File: src/rtl/ft_pkg.sv
// Shared types and constants for the FT600 transmit-side blocks.
package ft_pkg;

  typedef enum logic [1:0] {
    PAT_CNT   = 2'd0,
    PAT_LFSR  = 2'd1,
    PAT_WALK  = 2'd2,
    PAT_CONST = 2'd3
  } pat_mode_t;

  typedef enum logic [1:0] {
    S_IDLE  = 2'd0,
    S_LOAD  = 2'd1,
    S_BURST = 2'd2,
    S_GAP   = 2'd3
  } txgen_state_t;

  localparam logic [31:0] LFSR_POLY_DEFAULT = 32'h0000_B400;

endpackage

File: src/rtl/ft_tx_pattern_gen_pattern_next.sv
// Pure next-pattern function for the test-data generator; shared with any checker
// that needs to predict the stream.
module pattern_next
  import ft_pkg::*;
#(
  parameter int          DATA_W    = 16,
  parameter logic [31:0] LFSR_POLY = LFSR_POLY_DEFAULT
) (
  input  pat_mode_t         i_mode,
  input  logic [DATA_W-1:0] i_pat,
  output logic [DATA_W-1:0] o_pat_next
);

  localparam logic [DATA_W-1:0] POLY = LFSR_POLY[DATA_W-1:0];

  always_comb begin
    o_pat_next = i_pat;
    case (i_mode)
      PAT_CNT:   o_pat_next = i_pat + DATA_W'(1);
      // Galois form: a zero state is unreachable as long as the seed is nonzero.
      PAT_LFSR:  o_pat_next = i_pat[0] ? ((i_pat >> 1) ^ POLY) : (i_pat >> 1);
      PAT_WALK:  o_pat_next = {i_pat[DATA_W-2:0], i_pat[DATA_W-1]};
      PAT_CONST: o_pat_next = i_pat;
      default:   o_pat_next = i_pat;
    endcase
  end

endmodule

File: src/rtl/ft_tx_pattern_gen.sv
// Burst/gap test-data source for the FT600 write path with selectable pattern,
// FIFO backpressure, sent-word counter and status LEDs.
module ft_tx_pattern_gen
  import ft_pkg::*;
#(
  parameter int          DATA_W    = 16,
  parameter int          LEN_W     = 16,
  parameter int          GAP_W     = 8,
  parameter logic [31:0] LFSR_POLY = LFSR_POLY_DEFAULT,
  localparam int         BE_W      = DATA_W / 8
) (
  input  logic              clk,
  input  logic              rst,
  input  logic              i_enable,
  input  logic [1:0]        i_mode,
  input  logic [DATA_W-1:0] i_seed,
  input  logic [LEN_W-1:0]  i_burst_len,
  input  logic [GAP_W-1:0]  i_gap_len,
  input  logic              i_full,
  input  logic              i_rst_busy,
  output logic [DATA_W-1:0] o_din,
  output logic [BE_W-1:0]   o_din_valid,
  output logic              o_busy,
  output logic [31:0]       o_words_sent,
  output logic [7:0]        o_led
);

  txgen_state_t      r_state;
  pat_mode_t         r_mode;
  logic [LEN_W-1:0]  r_burst_len;
  logic [GAP_W-1:0]  r_gap_len;
  logic [LEN_W-1:0]  r_burst_cnt;
  logic [GAP_W-1:0]  r_gap_cnt;
  logic [DATA_W-1:0] r_pat;
  logic [DATA_W-1:0] r_din;
  logic [BE_W-1:0]   r_din_valid;
  logic [31:0]       r_words;
  logic [7:0]        r_led;

  logic              w_issue;
  logic              w_stall;
  logic              w_seed_zero_bad;
  logic [DATA_W-1:0] w_seed;
  logic [DATA_W-1:0] w_pat_next;

  assign w_issue = (r_state == S_BURST) && i_enable && !i_full && !i_rst_busy;
  assign w_stall = (r_state == S_BURST) && (i_full || i_rst_busy);

  // LFSR and walking-one would lock up on an all-zero seed.
  assign w_seed_zero_bad = (i_seed == '0) &&
                           ((pat_mode_t'(i_mode) == PAT_LFSR) || (pat_mode_t'(i_mode) == PAT_WALK));
  assign w_seed = w_seed_zero_bad ? DATA_W'(1) : i_seed;

  pattern_next #(
    .DATA_W   (DATA_W),
    .LFSR_POLY(LFSR_POLY)
  ) u_pattern_next (
    .i_mode    (r_mode),
    .i_pat     (r_pat),
    .o_pat_next(w_pat_next)
  );

  always_ff @(posedge clk) begin
    if (rst) begin
      r_state     <= S_IDLE;
      r_mode      <= PAT_CNT;
      r_burst_len <= '0;
      r_gap_len   <= '0;
      r_burst_cnt <= '0;
      r_gap_cnt   <= '0;
      r_pat       <= '0;
      r_din       <= '0;
      r_din_valid <= '0;
      r_words     <= '0;
      r_led       <= 8'h01;
    end else begin
      r_din_valid <= '0;
      r_led       <= {r_state, r_mode, w_stall, i_rst_busy, (r_state != S_IDLE), 1'b1};
      if (!i_enable) begin
        r_state <= S_IDLE;
      end else begin
        case (r_state)
          S_IDLE: r_state <= S_LOAD;
          S_LOAD: begin
            r_mode      <= pat_mode_t'(i_mode);
            r_burst_len <= i_burst_len;
            r_gap_len   <= i_gap_len;
            r_burst_cnt <= '0;
            r_gap_cnt   <= '0;
            r_pat       <= w_seed;
            r_state     <= S_BURST;
          end
          S_BURST: begin
            if (w_issue) begin
              r_din       <= r_pat;
              r_din_valid <= '1;
              r_pat       <= w_pat_next;
              r_words     <= r_words + 32'd1;
              // A zero burst length means one endless burst.
              if (r_burst_len != '0) begin
                if (r_burst_cnt == r_burst_len - LEN_W'(1)) begin
                  r_burst_cnt <= '0;
                  if (r_gap_len != '0) r_state <= S_GAP;
                end else begin
                  r_burst_cnt <= r_burst_cnt + LEN_W'(1);
                end
              end
            end
          end
          S_GAP: begin
            if (r_gap_cnt == r_gap_len - GAP_W'(1)) begin
              r_gap_cnt <= '0;
              r_state   <= S_BURST;
            end else begin
              r_gap_cnt <= r_gap_cnt + GAP_W'(1);
            end
          end
          default: r_state <= S_IDLE;
        endcase
      end
    end
  end

  assign o_din        = r_din;
  assign o_din_valid  = r_din_valid;
  assign o_busy       = (r_state != S_IDLE);
  assign o_words_sent = r_words;
  assign o_led        = r_led;

endmodule

File: config.mk
export PLATFORM = ihp-sg13g2
export DESIGN_NAME = ft_tx_pattern_gen
export DESIGN_NICKNAME = d
export VERILOG_FILES = /design/src/rtl/ft_pkg.sv /design/src/rtl/ft_tx_pattern_gen_pattern_next.sv /design/src/rtl/ft_tx_pattern_gen.sv
export SDC_FILE = /design/constraint.sdc
export NUM_CORES = 1
export LEC_CHECK = 0
export ABC_CLOCK_PERIOD_IN_PS = 2200
export BUFFER_PORTS_ARGS = -buffer_cell sg13g2_buf_2
export CAP_MARGIN = 0
export CORE_ASPECT_RATIO = 0.9
export CORE_MARGIN = 22
export CORE_UTILIZATION = 35
export DETAILED_ROUTE_END_ITERATION = 10
export SLEW_MARGIN = 25
export SYNTH_ARGS = -nofsm -noshare
export SYNTH_HDL_FRONTEND = slang
export SYNTH_SLANG_ARGS = --single-unit
export TNS_END_PERCENT = 10
File: constraint.sdc
create_clock -name clk -period 2.2 [get_ports clk]
set_input_delay 0.22 -clock clk [delete_from_list [all_inputs] [get_ports clk]]
set_output_delay 0.22 -clock clk [all_outputs]
set_load 0.1 [all_outputs]
* Word-level counts from Yosys, hierarchy flattened
Index checks and enable logic that the tools add are counted.
** Storage, ports and cells
- Register bits :: 126
- Logic and storage cells :: 80
- Bits of input ports :: 47
** Cells by class
- Bitwise operators :: 3
- Mux-type cells :: 18
- Equal/unequal tests :: 16
- Reduce and logical (&&, ||, !) cells :: 25
- $add $sub $neg :: 6
** Operator list (number)
- 16-bit 2-to-1 mux :: 6
- 16-bit case mux with 2 select lines :: 2
- 16-bit case mux with 3 select lines :: 1
- 16-bit by 1-bit adder with 16-bit output (second input constant) :: 2
- 32-bit by 1-bit adder with 32-bit output (second input constant) :: 1
- 16-bit equality test :: 1
- 16-bit logical NOT :: 1
- 8-bit case mux with 2 select lines :: 1
- 16-bit nonzero test :: 1
- 16-bit by 1-bit subtractor with 16-bit output (second input constant) :: 1
- 2-bit 2-to-1 mux :: 6
- 2-bit equality test (second input constant) :: 5
- 8-bit by 1-bit adder with 8-bit output (second input constant) :: 1
- 8-bit equality test :: 1
- 8-bit 2-to-1 mux :: 1
- 2-bit case mux with 4 select lines :: 1
- 4-bit AND reduction :: 2
- 8-bit nonzero test :: 1
- 8-bit by 1-bit subtractor with 8-bit output (second input constant) :: 1
- 2-bit by 1-bit equality test with 1-bit output (second input constant) :: 3
- 2-bit by 1-bit != test with 1-bit output (second input constant) :: 3
- 2-bit != test (second input constant) :: 3
- 2-bit nonzero test :: 3
- 1-bit logical AND :: 5
- other kinds (10) :: 15

* Logic depth before layout (Yosys ltp)
Gate-level depths: netlist (run 1).
- Depth after elaboration :: 6
- Mapped depth :: 11

* By module
A second synthesis (run 1) with hierarchy kept.
** Second synthesis, totals
- Cells, all modules :: 901
- Area, all modules :: 13397.2 µm²
** Modules (own cells, without submodules)
- ft_tx_pattern_gen :: instances 1, area each 12080.2 µm², seq. area each 6074.6 µm², cells an instance 766
- pattern_next :: instances 1, area each 1317.0 µm², seq. area each 0.0 µm², cells an instance 135

* Worst setup path after synthesis (run 1)
Ideal clock, no wire load.
- Kind :: reg-to-reg
- Start point :: reg r_words[5] (netlist: o_words_sent[5])
- End point :: reg r_words[31] (netlist: o_words_sent[31])
- Data required time :: 2.081 ns
- Setup slack :: 0.296 ns
- Setup time :: 0.119 ns
- Arrival :: 1.785 ns
- Stages on the path, launching flop included :: 9
- Cells stage by stage :: dfrbpq_1 > and2_1 > nand4_1 > nor4_2 > and4_1 > buf_8 > nand4_1 > or2_1 > a21o_1
** On the way
- Longest elaborated chain between the ends :: 1
** Ends and longest elaborated chain
- start: declaration :: line ft_tx_pattern_gen.sv:37 : logic [31:0] r_words;
- start signal: assignment :: line ft_tx_pattern_gen.sv:98 : r_words <= r_words + 32'd1;
- 32-bit by 1-bit adder with 32-bit output :: line ft_tx_pattern_gen.sv:98
No other way between the ends.
A chain may end at the register's enable or synchronous reset.

* Final worst setup path (run 1)
- Start point :: reg r_burst_len[1]
- End point :: reg r_burst_cnt[4]
** On the way
- Longest elaborated chain between the ends :: 6
- Elaborated cells between the ends (all ways) :: 9
- Those cells by class :: 1 x add/sub; 2 x eq/ne; 4 x mux; 2 x reduce/logical
** Ends and longest elaborated chain
- start: declaration :: line ft_tx_pattern_gen.sv:30 : logic [LEN_W-1:0] r_burst_len;
- start signal: assignment :: line ft_tx_pattern_gen.sv:86 : r_burst_len <= i_burst_len;
- 16-bit by 1-bit subtractor with 16-bit output :: line ft_tx_pattern_gen.sv:101 : if (r_burst_cnt == r_burst_len - LEN_W'(1)) begin
- 16-bit equality test :: line ft_tx_pattern_gen.sv:101
- 16-bit 2-to-1 mux :: line ft_tx_pattern_gen.sv:101
- 16-bit 2-to-1 mux :: line ft_tx_pattern_gen.sv:100 : if (r_burst_len != '0) begin
- 16-bit 2-to-1 mux :: line ft_tx_pattern_gen.sv:94 : if (w_issue) begin
- 16-bit case mux with 2 select lines :: line ft_tx_pattern_gen.sv:82 : case (r_state)
- end signal: assignment :: line ft_tx_pattern_gen.sv:105 : r_burst_cnt <= r_burst_cnt + LEN_W'(1);
- end: declaration :: line ft_tx_pattern_gen.sv:32 : logic [LEN_W-1:0] r_burst_cnt;
Several ways; a longest one is shown, not always the timed one. The select of a mux whose other input is x is not followed.

==> metrics.txt, run 1 <==
share of layout cells above drive strength 1 15.20%; RSZ-0062 raised after global routing no; Clock Tree Buf Depth 3; hold_ws 24.73 ps; WL Metal2 14.69 mm; clock transition at the registers of the reported paths 30 ps; failing checks max-fanout violations; pwr dens 395.8 mW/mm^2; max-slew violation count 0; Tmin final 1892 ps; Required @ worst endpoint 2440 ps; Hold Fails Final Rpt 0; crit-path max FO 7; standard-cell row count 48; dpl cell area 0.01470 mm^2; core box area 0.03710 mm^2; max-cap viol count 0; post-synthesis area per instance 15.24 um^2; largest net degree at the start of global routing 17; DP Wirelength 21.09 mm; Cells after DPL 1069; gpl congestion 0.5224; Worst path max stage delay 290 ps; Area Overhead vs Synth 23.16%; CTS tree built; Die Wd 248.8 um; Routed Antenna Nets 0; Critical-path top delay cell or4_1; per-cell routed wire length 24.21 um; Syn. warnings 1; DR DRC count 0; final instance area 0.01628 mm^2; Post-Layout Cell Count 1125; final setup fails 0; tapcell count 0; worst-skew pair later-pin latency 370 ps; fillers 2289; Die Height 228.4 um; flops & latches, synth 124; max-fanout violation count 1; startpoint types flop; Synth Flop Type dfrbpq_1; Post-layout nets 1170; All-Layer GR Usage 6.463%; Peak Freq 528.6 MHz; I/O pin cnt 106; Metal3 wire len 11.82 mm; buffers added on ports 104; total grt overflow 0; fin crit share 85.99%; DRT Wirelength 27.24 mm; Power Total 6.442 mW; H-tree depth 5; most frequent cells in the layout 136 x nand2_1, 125 x tiehi, 124 x dfrbpq_1; die area 0.05682 mm^2; CTS sink count 124; worst slack, placed 284.8 ps; first-pass GRT wire length 42.75 mm; most common cell after layout, fill and taps aside nand2_1; CP Class flop to flop; worst min path class input pin to flop; CP most frequent cell or4_1; Inserted Clock Buffers 49; static leakage 1377 nW; CP Cell Sequence or4_1, and2_1, or4_1, a221oi_1, nand4_1, o21ai_1, buf_1, nor2_1; vias 6343; WL Metal4 731 um; register area share after synthesis 45.96%; Worst-Margin Slew 354.4 ps; Synth cell types 36; max_slew headroom 85.87%; antenna cell count 0; initial antenna violation count 0; post-CTS sizing 0; Fin Setup TNS 0 ps; Vias/cell 5.638; Pre-antenna DRT Iters 4; Core Util, Final 43.87%; status complete, but fails checks; Worst VDD drop 8.332 mV; Post CTS Setup Buffer Count 0; arrival time worst endpoint 2130 ps; initial drt markers 232; CP Capture Type flop; Worst Skew 7.452 ps; vias in the first global route 6537; Synth Instances 867; final worst setup slack 308.1 ps; Starting Density 35.62%; Post-Syn Area 0.01322 mm^2; CTS root buf buf_8
## flip-flops by register name, indices dropped and copies added, names as in the netlist, 2 cells and up
register      flops
o_din            16
o_led             7
o_words_sent     32
r_burst_cnt      16
r_burst_len      16
r_gap_cnt         8
r_gap_len         8
r_mode            2
r_pat            16
r_state           2
## worst max-delay path, delay by kind of cell, from the launching register on
family | cells | cell delay [ps]
AOI/OAI and AO/OA | 2 | 390
buffers and inverters | 1 | 240
DFF | 1 | 230
and+or+nand+nor | 5 | 900
## synth_stat cells (3+ instances only)
library cell,number,area (um^2)
nor2_1,81,587.9
nand3_1,25,226.8
a22oi_1,9,97.64
and2_1,14,127.0
mux2_1,4,72.58
dfrbpq_1,124,6075
buf_1,67,486.3
nor3_1,24,217.7
and3_1,7,88.91
xor2_1,48,696.7
buf_8,4,94.35
nor2_2,11,119.8
nand4_1,25,272.2
a221oi_1,16,232.2
nand2b_1,17,154.2
nor4_2,3,65.32
or4_1,9,130.6
nor4_1,17,185.1
o21ai_1,48,435.5
a21oi_1,68,616.9
nor2b_1,17,154.2
nand2_1,136,987.0
xnor2_1,31,450.0
a21o_1,6,76.20
inv_1,23,125.2
and4_1,6,87.09
buf_2,8,72.58
or2_1,8,72.58
## final cells by class
cell class                 count  area, um^2  area share [%]
clock buffer                  49        1504           9.241
timing repair buffer         164        1408           8.650
tie                          125       907.2           5.574
multi-input combinational    636        6236           38.31
clock inverter                 4       21.77          0.1338
sequential                   124        6075           37.32
inverter                      23       125.2          0.7691
## path summary, 6_finish.rpt
| check | startpoint | endpoint | slack [ps] | cells after the start |
|---|---|---|---|---|
| max reg2reg | r_burst_len[1] | r_burst_cnt[4] | 310 | 8 |
| min | i_gap_len[2] | r_gap_len[2] | 20 | 3 |
| max | r_burst_len[1] | r_burst_cnt[4] | 310 | 8 |
| min reg2reg | o_din[12] | o_din[12] | 300 | 2 |
## logic make-up (layout without fill, tap and decap cells)
kind of cell              Yosys count  count (layout)  synth area share [%]
xor gates and xnor gates           79              79                 8.677
DFF                               124             124                 45.96
other                               1             125               0.05492
muxes                               4               4                0.5492
AOI/OAI and AO/OA                 148             148                 11.15
and+or+nand+nor                   405             405                 26.81
buffers and inverters             106             240                 6.796
## power breakdown
part / switching (mW) / internal [mW] / total (mW)
clock: 0.864 / 2.16 / 3.02
combinational: 0.193 / 0.102 / 0.295
sequential: 0.0288 / 3.10 / 3.13
total: 1.09 / 5.35 / 6.44
## per-layer routing
layer,part of all wire (%),vias to the layer above,GRT usage (%)
Metal2,54,2844,16.20
Metal1,-,3404,-
Metal5,0,-,0
Metal4,2.7,0,0
Metal3,43,95,10.31
## repair_timing
action                                 CTS  global route
endpoints found under the hold margin    2             2
setup endpoints to repair                0             0
hold buffers                             1             2
(Power assumes the default switching activity.)
==> inputs of run 2 (changes only) <==
--- a/config.mk
+++ b/config.mk
@@ -5,13 +5,14 @@
 export SDC_FILE = /design/constraint.sdc
 export NUM_CORES = 1
 export LEC_CHECK = 0
-export ABC_CLOCK_PERIOD_IN_PS = 2200
+export ABC_CLOCK_PERIOD_IN_PS = 1940
 export BUFFER_PORTS_ARGS = -buffer_cell sg13g2_buf_2
 export CAP_MARGIN = 0
 export CORE_ASPECT_RATIO = 0.9
 export CORE_MARGIN = 22
-export CORE_UTILIZATION = 35
+export CORE_UTILIZATION = 59
 export DETAILED_ROUTE_END_ITERATION = 10
+export PLACE_DENSITY = 0.83
 export SLEW_MARGIN = 25
 export SYNTH_ARGS = -nofsm -noshare
 export SYNTH_HDL_FRONTEND = slang
==> constraint.sdc (replaced) <==
create_clock -name clk -period 1.94 [get_ports clk]
set_input_delay 0.388 -clock clk [delete_from_list [all_inputs] [get_ports clk]]
set_output_delay 0.388 -clock clk [all_outputs]
set_load 0.1 [all_outputs]
==> run 2 against run 1 <==
Compared with the run above: the flow still finishes with violations (max-fanout violations); register-to-register slack got worse by 170 ps; utilization grew 30 points; sequential power increased by 13%; worst setup slack worse by 170 ps.
==> metrics.txt, run 2 (synthesis gave the netlist of run 1 again) <==
Post-layout nets 1171 (+0.085%); gpl congestion 0.5289 (+1.2%); vias in the first global route 6484 (-0.81%); fin crit share 92.66% (+6.7 points); Core Util, Final 73.96% (+30 points); status complete, but fails checks; Clock Power Share 46.9% (about the same); final instance area 0.01629 mm^2 (about the same); Required @ worst endpoint 2160 ps (-280 ps); Vias/cell 5.702 (+1.1%); Flop pwr share 48.6% (about the same); failing checks max-fanout violations; multi-input combinational cell area 0.006236 mm^2 (unchanged); CTS sink count 124 (unchanged); vias 6420 (+1.2%); fillers 1052 (-54%); initial drt markers 372 (+60%); Tmin final 1798 ps (-94.20 ps); tapcell count 0 (unchanged); largest net degree at the start of global routing 17 (unchanged); Worst Setup SP r_burst_len[0]; most frequent cells in the layout 136 x nand2_1, 125 x tiehi, 124 x dfrbpq_1; first-pass GRT wire length 41.26 mm (-3.5%); startpoint types flop; Die Height 186.0 um (-19%); worst-skew pair later-pin latency 370 ps (about the same); Post-CTS Hold Buffers 0 (-1); share of layout cells above drive strength 1 15.63% (+0.43 points); Hold Fails Final Rpt 0 (unchanged); dpl cell area 0.01475 mm^2 (+0.30%); max-cap viol count 0 (unchanged); arrival time worst endpoint 2020 ps (-110 ps); register area 0.006075 mm^2 (unchanged); initial antenna violation count 0 (unchanged); WL Metal2 14.44 mm (-1.7%); CP Class flop to flop; total grt overflow 0 (unchanged); H-tree depth 5 (unchanged); clock transition at the registers of the reported paths 30 ps (about the same); worst min path class input pin to flop; per-cell routed wire length 23.20 um (-4.2%); CP Capture Type flop; DRT Wirelength 26.13 mm (-4.1%); DP Wirelength 19.47 mm (-7.7%); Worst Skew 8.562 ps (+1.110 ps); pwr dens 448.2 mW/mm^2 (+13%); All-Layer GR Usage 9.341% (+2.9 points); Psw 1.228 mW (+13%); die area 0.03752 mm^2 (-34%); crit-path max FO 7 (unchanged); Peak Freq 556.3 MHz (+5.2%); Routed Antenna Nets 0 (unchanged); hold_ws 184.6 ps (+159.8 ps); Worst VDD drop 12.22 mV (+47%); Starting Density 60.02% (+24 points); max-fanout violation count 1 (unchanged); Clock Tree Buf Depth 3 (unchanged); reg2reg start r_burst_len[0]; RSZ-0062 raised after global routing yes; Hold Startpoint rst; WL Metal4 693 um (-5.2%); Inserted Clock Buffers 49 (unchanged); Area Overhead vs Synth 23.23% (about the same); I/O pin cnt 106 (unchanged); Die Wd 201.8 um (-19%); Largest register FFs 32 (unchanged); standard-cell row count 37 (-23%); core box area 0.02202 mm^2 (-41%); switching share of power 16.83% (-0.035 points); CTS tree built; Logic pwr share 4.5% (about the same); CTS root buf buf_8; static leakage 446.1 nW (-68%); post-CTS sizing 0 (unchanged); max-slew violation count 0 (unchanged); Metal3 wire len 10.97 mm (-7.2%); Pre-antenna DRT Iters 6 (+2); Post CTS Setup Buffer Count 0 (unchanged); antenna cell count 0 (unchanged); max_slew headroom 83.48% (-2.4 points); DR DRC count 0 (unchanged); buffers added on ports 104 (unchanged); most common cell after layout, fill and taps aside nand2_1; Worst-Margin Slew 414.2 ps (+59.84 ps); final setup fails 0 (unchanged); Int Pwr 6.071 mW (+13%)
==> run 2: cell count changes in the layout (fill, tap and decap cells not counted) <==
cell	previous run	this run
dlygate4sd3_1	3	0
buf_8	33	34
buf_4	0	1
buf_1	56	55
buf_2	105	108
==> run 2: path summary, 6_finish.rpt <==
path	end	slack, ps	cells after the start
worst max-delay path	r_state[0]	140	8
worst min register to register	o_din[15]	290	2
worst max register to register	r_state[0]	140	8
worst min-delay path	o_din[13]	180	2
==> run 2: layout make-up <==
type	instances	share of cell area (%)
multi-input cells	636	38.29
flip-flops and latches	124	37.30
clock buffers	49	9.236
repair buffers	165	8.701
tie cells	125	5.570
inverters	23	0.7687
clock inverters	4	0.1337
==> run 2: power by group through the flow <==
| stage | Clock [mW] | Combinational [mW] | Sequential [mW] |
|---|---|---|---|
| 2_1_floorplan | 0 | 0.249 | 3.56 |
| 3_3_place_gp | 0 | 0.316 | 3.57 |
| 3_5_place_dp | 0 | 0.320 | 3.57 |
| 4_1_cts | 3.44 | 0.325 | 3.54 |
| 5_1_grt | 3.58 | 0.368 | 3.55 |
| 6_report | 3.42 | 0.331 | 3.55 |
==> run 2: metrics by stage <==
| stage | setup WS (ps) | std cells | setup TNS, ps | power (mW) |
|---|---|---|---|---|
| 6_report | 142.3 | 1126 | 0 | 7.300 |
| 5_1_grt | -25.92 | 1126 | -25.92 | 7.492 |
| 4_1_cts | 84.40 | 1125 | 0 | 7.310 |
| 3_5_place_dp | 8.251 | 1072 | 0 | 3.891 |
| 3_3_place_gp | 42.65 | 1072 | 0 | 3.886 |
| 2_1_floorplan | 36.28 | 991 | 0 | 3.814 |
==> run 2: routing by layer <==
metal	vias up	GRT usage (%)	part of all wire, %
Metal2	2855	24.79	55
Metal4	2	0	2.7
Metal3	138	14.00	42
Metal1	3425	-	-
Metal5	-	0	0.10
==> run 2: worst max-delay path, stage by stage, from the launching register on <==
cell,delay [ps]
dfrbpq_1,230
or4_1,300
and2_1,110
or4_1,160
a221oi_1,190
nand4_1,180
buf_1,130
or4_1,210
a221oi_1,150
==> inputs of run 3 (changes only) <==
--- a/config.mk
+++ b/config.mk
@@ -9,7 +9,7 @@
 export BUFFER_PORTS_ARGS = -buffer_cell sg13g2_buf_2
 export CAP_MARGIN = 0
 export CORE_ASPECT_RATIO = 0.9
-export CORE_MARGIN = 22
+export CORE_MARGIN = 25
 export CORE_UTILIZATION = 59
 export DETAILED_ROUTE_END_ITERATION = 10
 export PLACE_DENSITY = 0.83
==> run 3 against run 2 <==
Compared with the run above: the flow still finishes with violations (max-fanout violations); clock power about the same; count of clock-buffer cells in the layout unchanged; critical path depth unchanged; final cell count about the same; utilization increased by 0.17 points; hold slack improved by 17 ps; critical path type unchanged; fmax about the same; register-to-register slack about the same.
==> metrics.txt, run 3 (synthesis gave the netlist of run 1 again) <==
status complete, but fails checks; failing checks max-fanout violations; arrival time worst endpoint 2040 ps (+20 ps); final setup fails 0 (unchanged); pwr dens 448.7 mW/mm^2 (+0.11%); Core Util, Final 74.13% (+0.17 points); Worst-Margin Slew 381.0 ps (-33.24 ps); Int Pwr 6.072 mW (about the same); Area Overhead vs Synth 23.13% (about the same); Tmin final 1798 ps (+0.4190 ps); max-cap viol count 0 (unchanged); most frequent cells in the layout 136 x nand2_1, 125 x tiehi, 124 x dfrbpq_1; CP Class flop to flop; Psw 1.230 mW (+0.16%); standard-cell row count 37 (unchanged); share of layout cells above drive strength 1 15.35% (-0.28 points); CP Cell Sequence or4_1, and2_1, or4_1, a221oi_1, nand4_1, o21ai_1, buf_1, nor2_1; vias in the first global route 6486 (+0.031%); antenna cell count 0 (unchanged); fin crit share 92.69% (about the same); CTS tree built; Peak Freq 556.1 MHz (about the same); die area 0.03989 mm^2 (+6.3%); tapcell count 0 (unchanged); WL Metal4 858 um (+24%); I/O pin cnt 106 (unchanged); Clock Power Share 46.9% (about the same); initial drt markers 492 (+32%); clock transition at the registers of the reported paths 20 ps (about the same); Post-layout nets 1172 (+0.085%); Worst VDD drop 8.347 mV (-32%); Critical-path top delay cell or4_1; Clock Tree Buf Depth 3 (unchanged); gpl congestion 0.5295 (+0.11%); Routed Antenna Nets 0 (unchanged); fillers 995 (-5.4%); buffers added on ports 104 (unchanged); first-pass GRT wire length 41.56 mm (+0.73%); Largest register FFs 32 (unchanged); CTS root buf buf_8; max-slew violation count 0 (unchanged); post-CTS sizing 0 (unchanged); max-fanout violation count 1 (unchanged); Pre-antenna DRT Iters 4 (-2); max_slew headroom 84.81% (+1.3 points); static leakage 452.6 nW (+1.4%); H-tree depth 5 (unchanged); family with the most delay on the worst path simple AND/OR/NAND/NOR gates; Fin Setup TNS 0 ps (unchanged); CTS sink count 124 (unchanged); per-cell routed wire length 23.35 um (+0.62%); Starting Density 60.20% (+0.18 points); vias 6405 (-0.23%); Required @ worst endpoint 2180 ps (+20 ps); Metal3 wire len 10.56 mm (-3.7%); CP most frequent cell or4_1; Flop pwr share 48.6% (about the same); DRT Wirelength 26.31 mm (+0.71%); worst-skew pair later-pin latency 360 ps (about the same); total grt overflow 0 (unchanged); DR DRC count 0 (unchanged); Post-CTS Hold Buffers 0 (unchanged); CP Capture Type flop; switching share of power 16.85% (+0.021 points); WL Metal2 14.89 mm (+3.1%); DP Wirelength 19.80 mm (+1.7%); Vias/cell 5.683 (-0.32%); All-Layer GR Usage 8.854% (-0.49 points); Logic pwr share 4.5% (about the same); Die Wd 207.8 um (+3.0%); largest net degree at the start of global routing 17 (unchanged); startpoint types flop; Post CTS Setup Buffer Count 0 (unchanged); Worst path max stage delay 290 ps (about the same); worst min path class input pin to flop; crit-path max FO 8 (+1); Worst Skew 7.319 ps (-1.243 ps); Inserted Clock Buffers 49 (unchanged); most common cell after layout, fill and taps aside nand2_1; initial antenna violation count 0 (unchanged); Worst Path Buf+Inv 1 (unchanged); Hold Fails Final Rpt 0 (unchanged); RSZ-0062 raised after global routing no; Die Height 192.0 um (+3.2%); core box area 0.02195 mm^2 (-0.31%)
==> run 3: cell count changes in the layout (fill, tap and decap cells not counted), sizes merged <==
cell and delta:
buf +1
==> run 3: through the flow <==
step / power (mW) / setup slack (ps) / cells / hold slack (ps) / instance area, um^2
finish: 7.302 / 141.9 / 1127 / 201.2 / 16270
global route: 7.502 / 12.11 / 1127 / 166.8 / 16270
CTS: 7.320 / 127.1 / 1127 / 175.3 / 16270
detailed placement: 3.893 / 66.92 / 1074 / 294.5 / 14750
global placement: 3.887 / 147.1 / 1074 / 284.8 / 14750
floorplan: 3.814 / 36.28 / 991 / 293.5 / 14120
==> run 3: cell type report <==
class	count	area, um^2	share of cell area (%)
inverters	23	125.2	0.7693
flip-flops and latches	124	6075	37.33
repair buffers	166	1404	8.630
tie cells	125	907.2	5.575
multi-input cells	636	6236	38.32
clock buffers	49	1504	9.243
clock inverters	4	21.77	0.1338
==> run 3: layer usage <==
metal,track usage (%),part of all wire (%),vias to the layer above
Metal1,-,-,3407
Metal2,23.34,57,2816
Metal3,13.07,40,180
Metal4,0.1003,3.3,2
Metal5,0,0.0038,-
==> run 3: power by group through the flow <==
| stage | Combinational [mW] | Clock [mW] | Sequential (mW) |
|---|---|---|---|
| final | 0.331 | 3.43 | 3.55 |
| after global routing | 0.367 | 3.59 | 3.55 |
| after CTS | 0.324 | 3.45 | 3.54 |
| after detailed placement | 0.321 | 0 | 3.57 |
| after global placement | 0.316 | 0 | 3.57 |
| after floorplan | 0.249 | 0 | 3.56 |
==> run 3: worst paths after layout <==
kind	startpoint	end	slack (ps)	cells after the start
worst max-delay path	r_burst_len[0]	r_burst_cnt[3]	140	8
worst max register to register	r_burst_len[0]	r_burst_cnt[3]	140	8
worst min-delay path	i_rst_busy	o_led[2]	200	2
worst min register to register	o_din[10]	o_din[10]	300	2
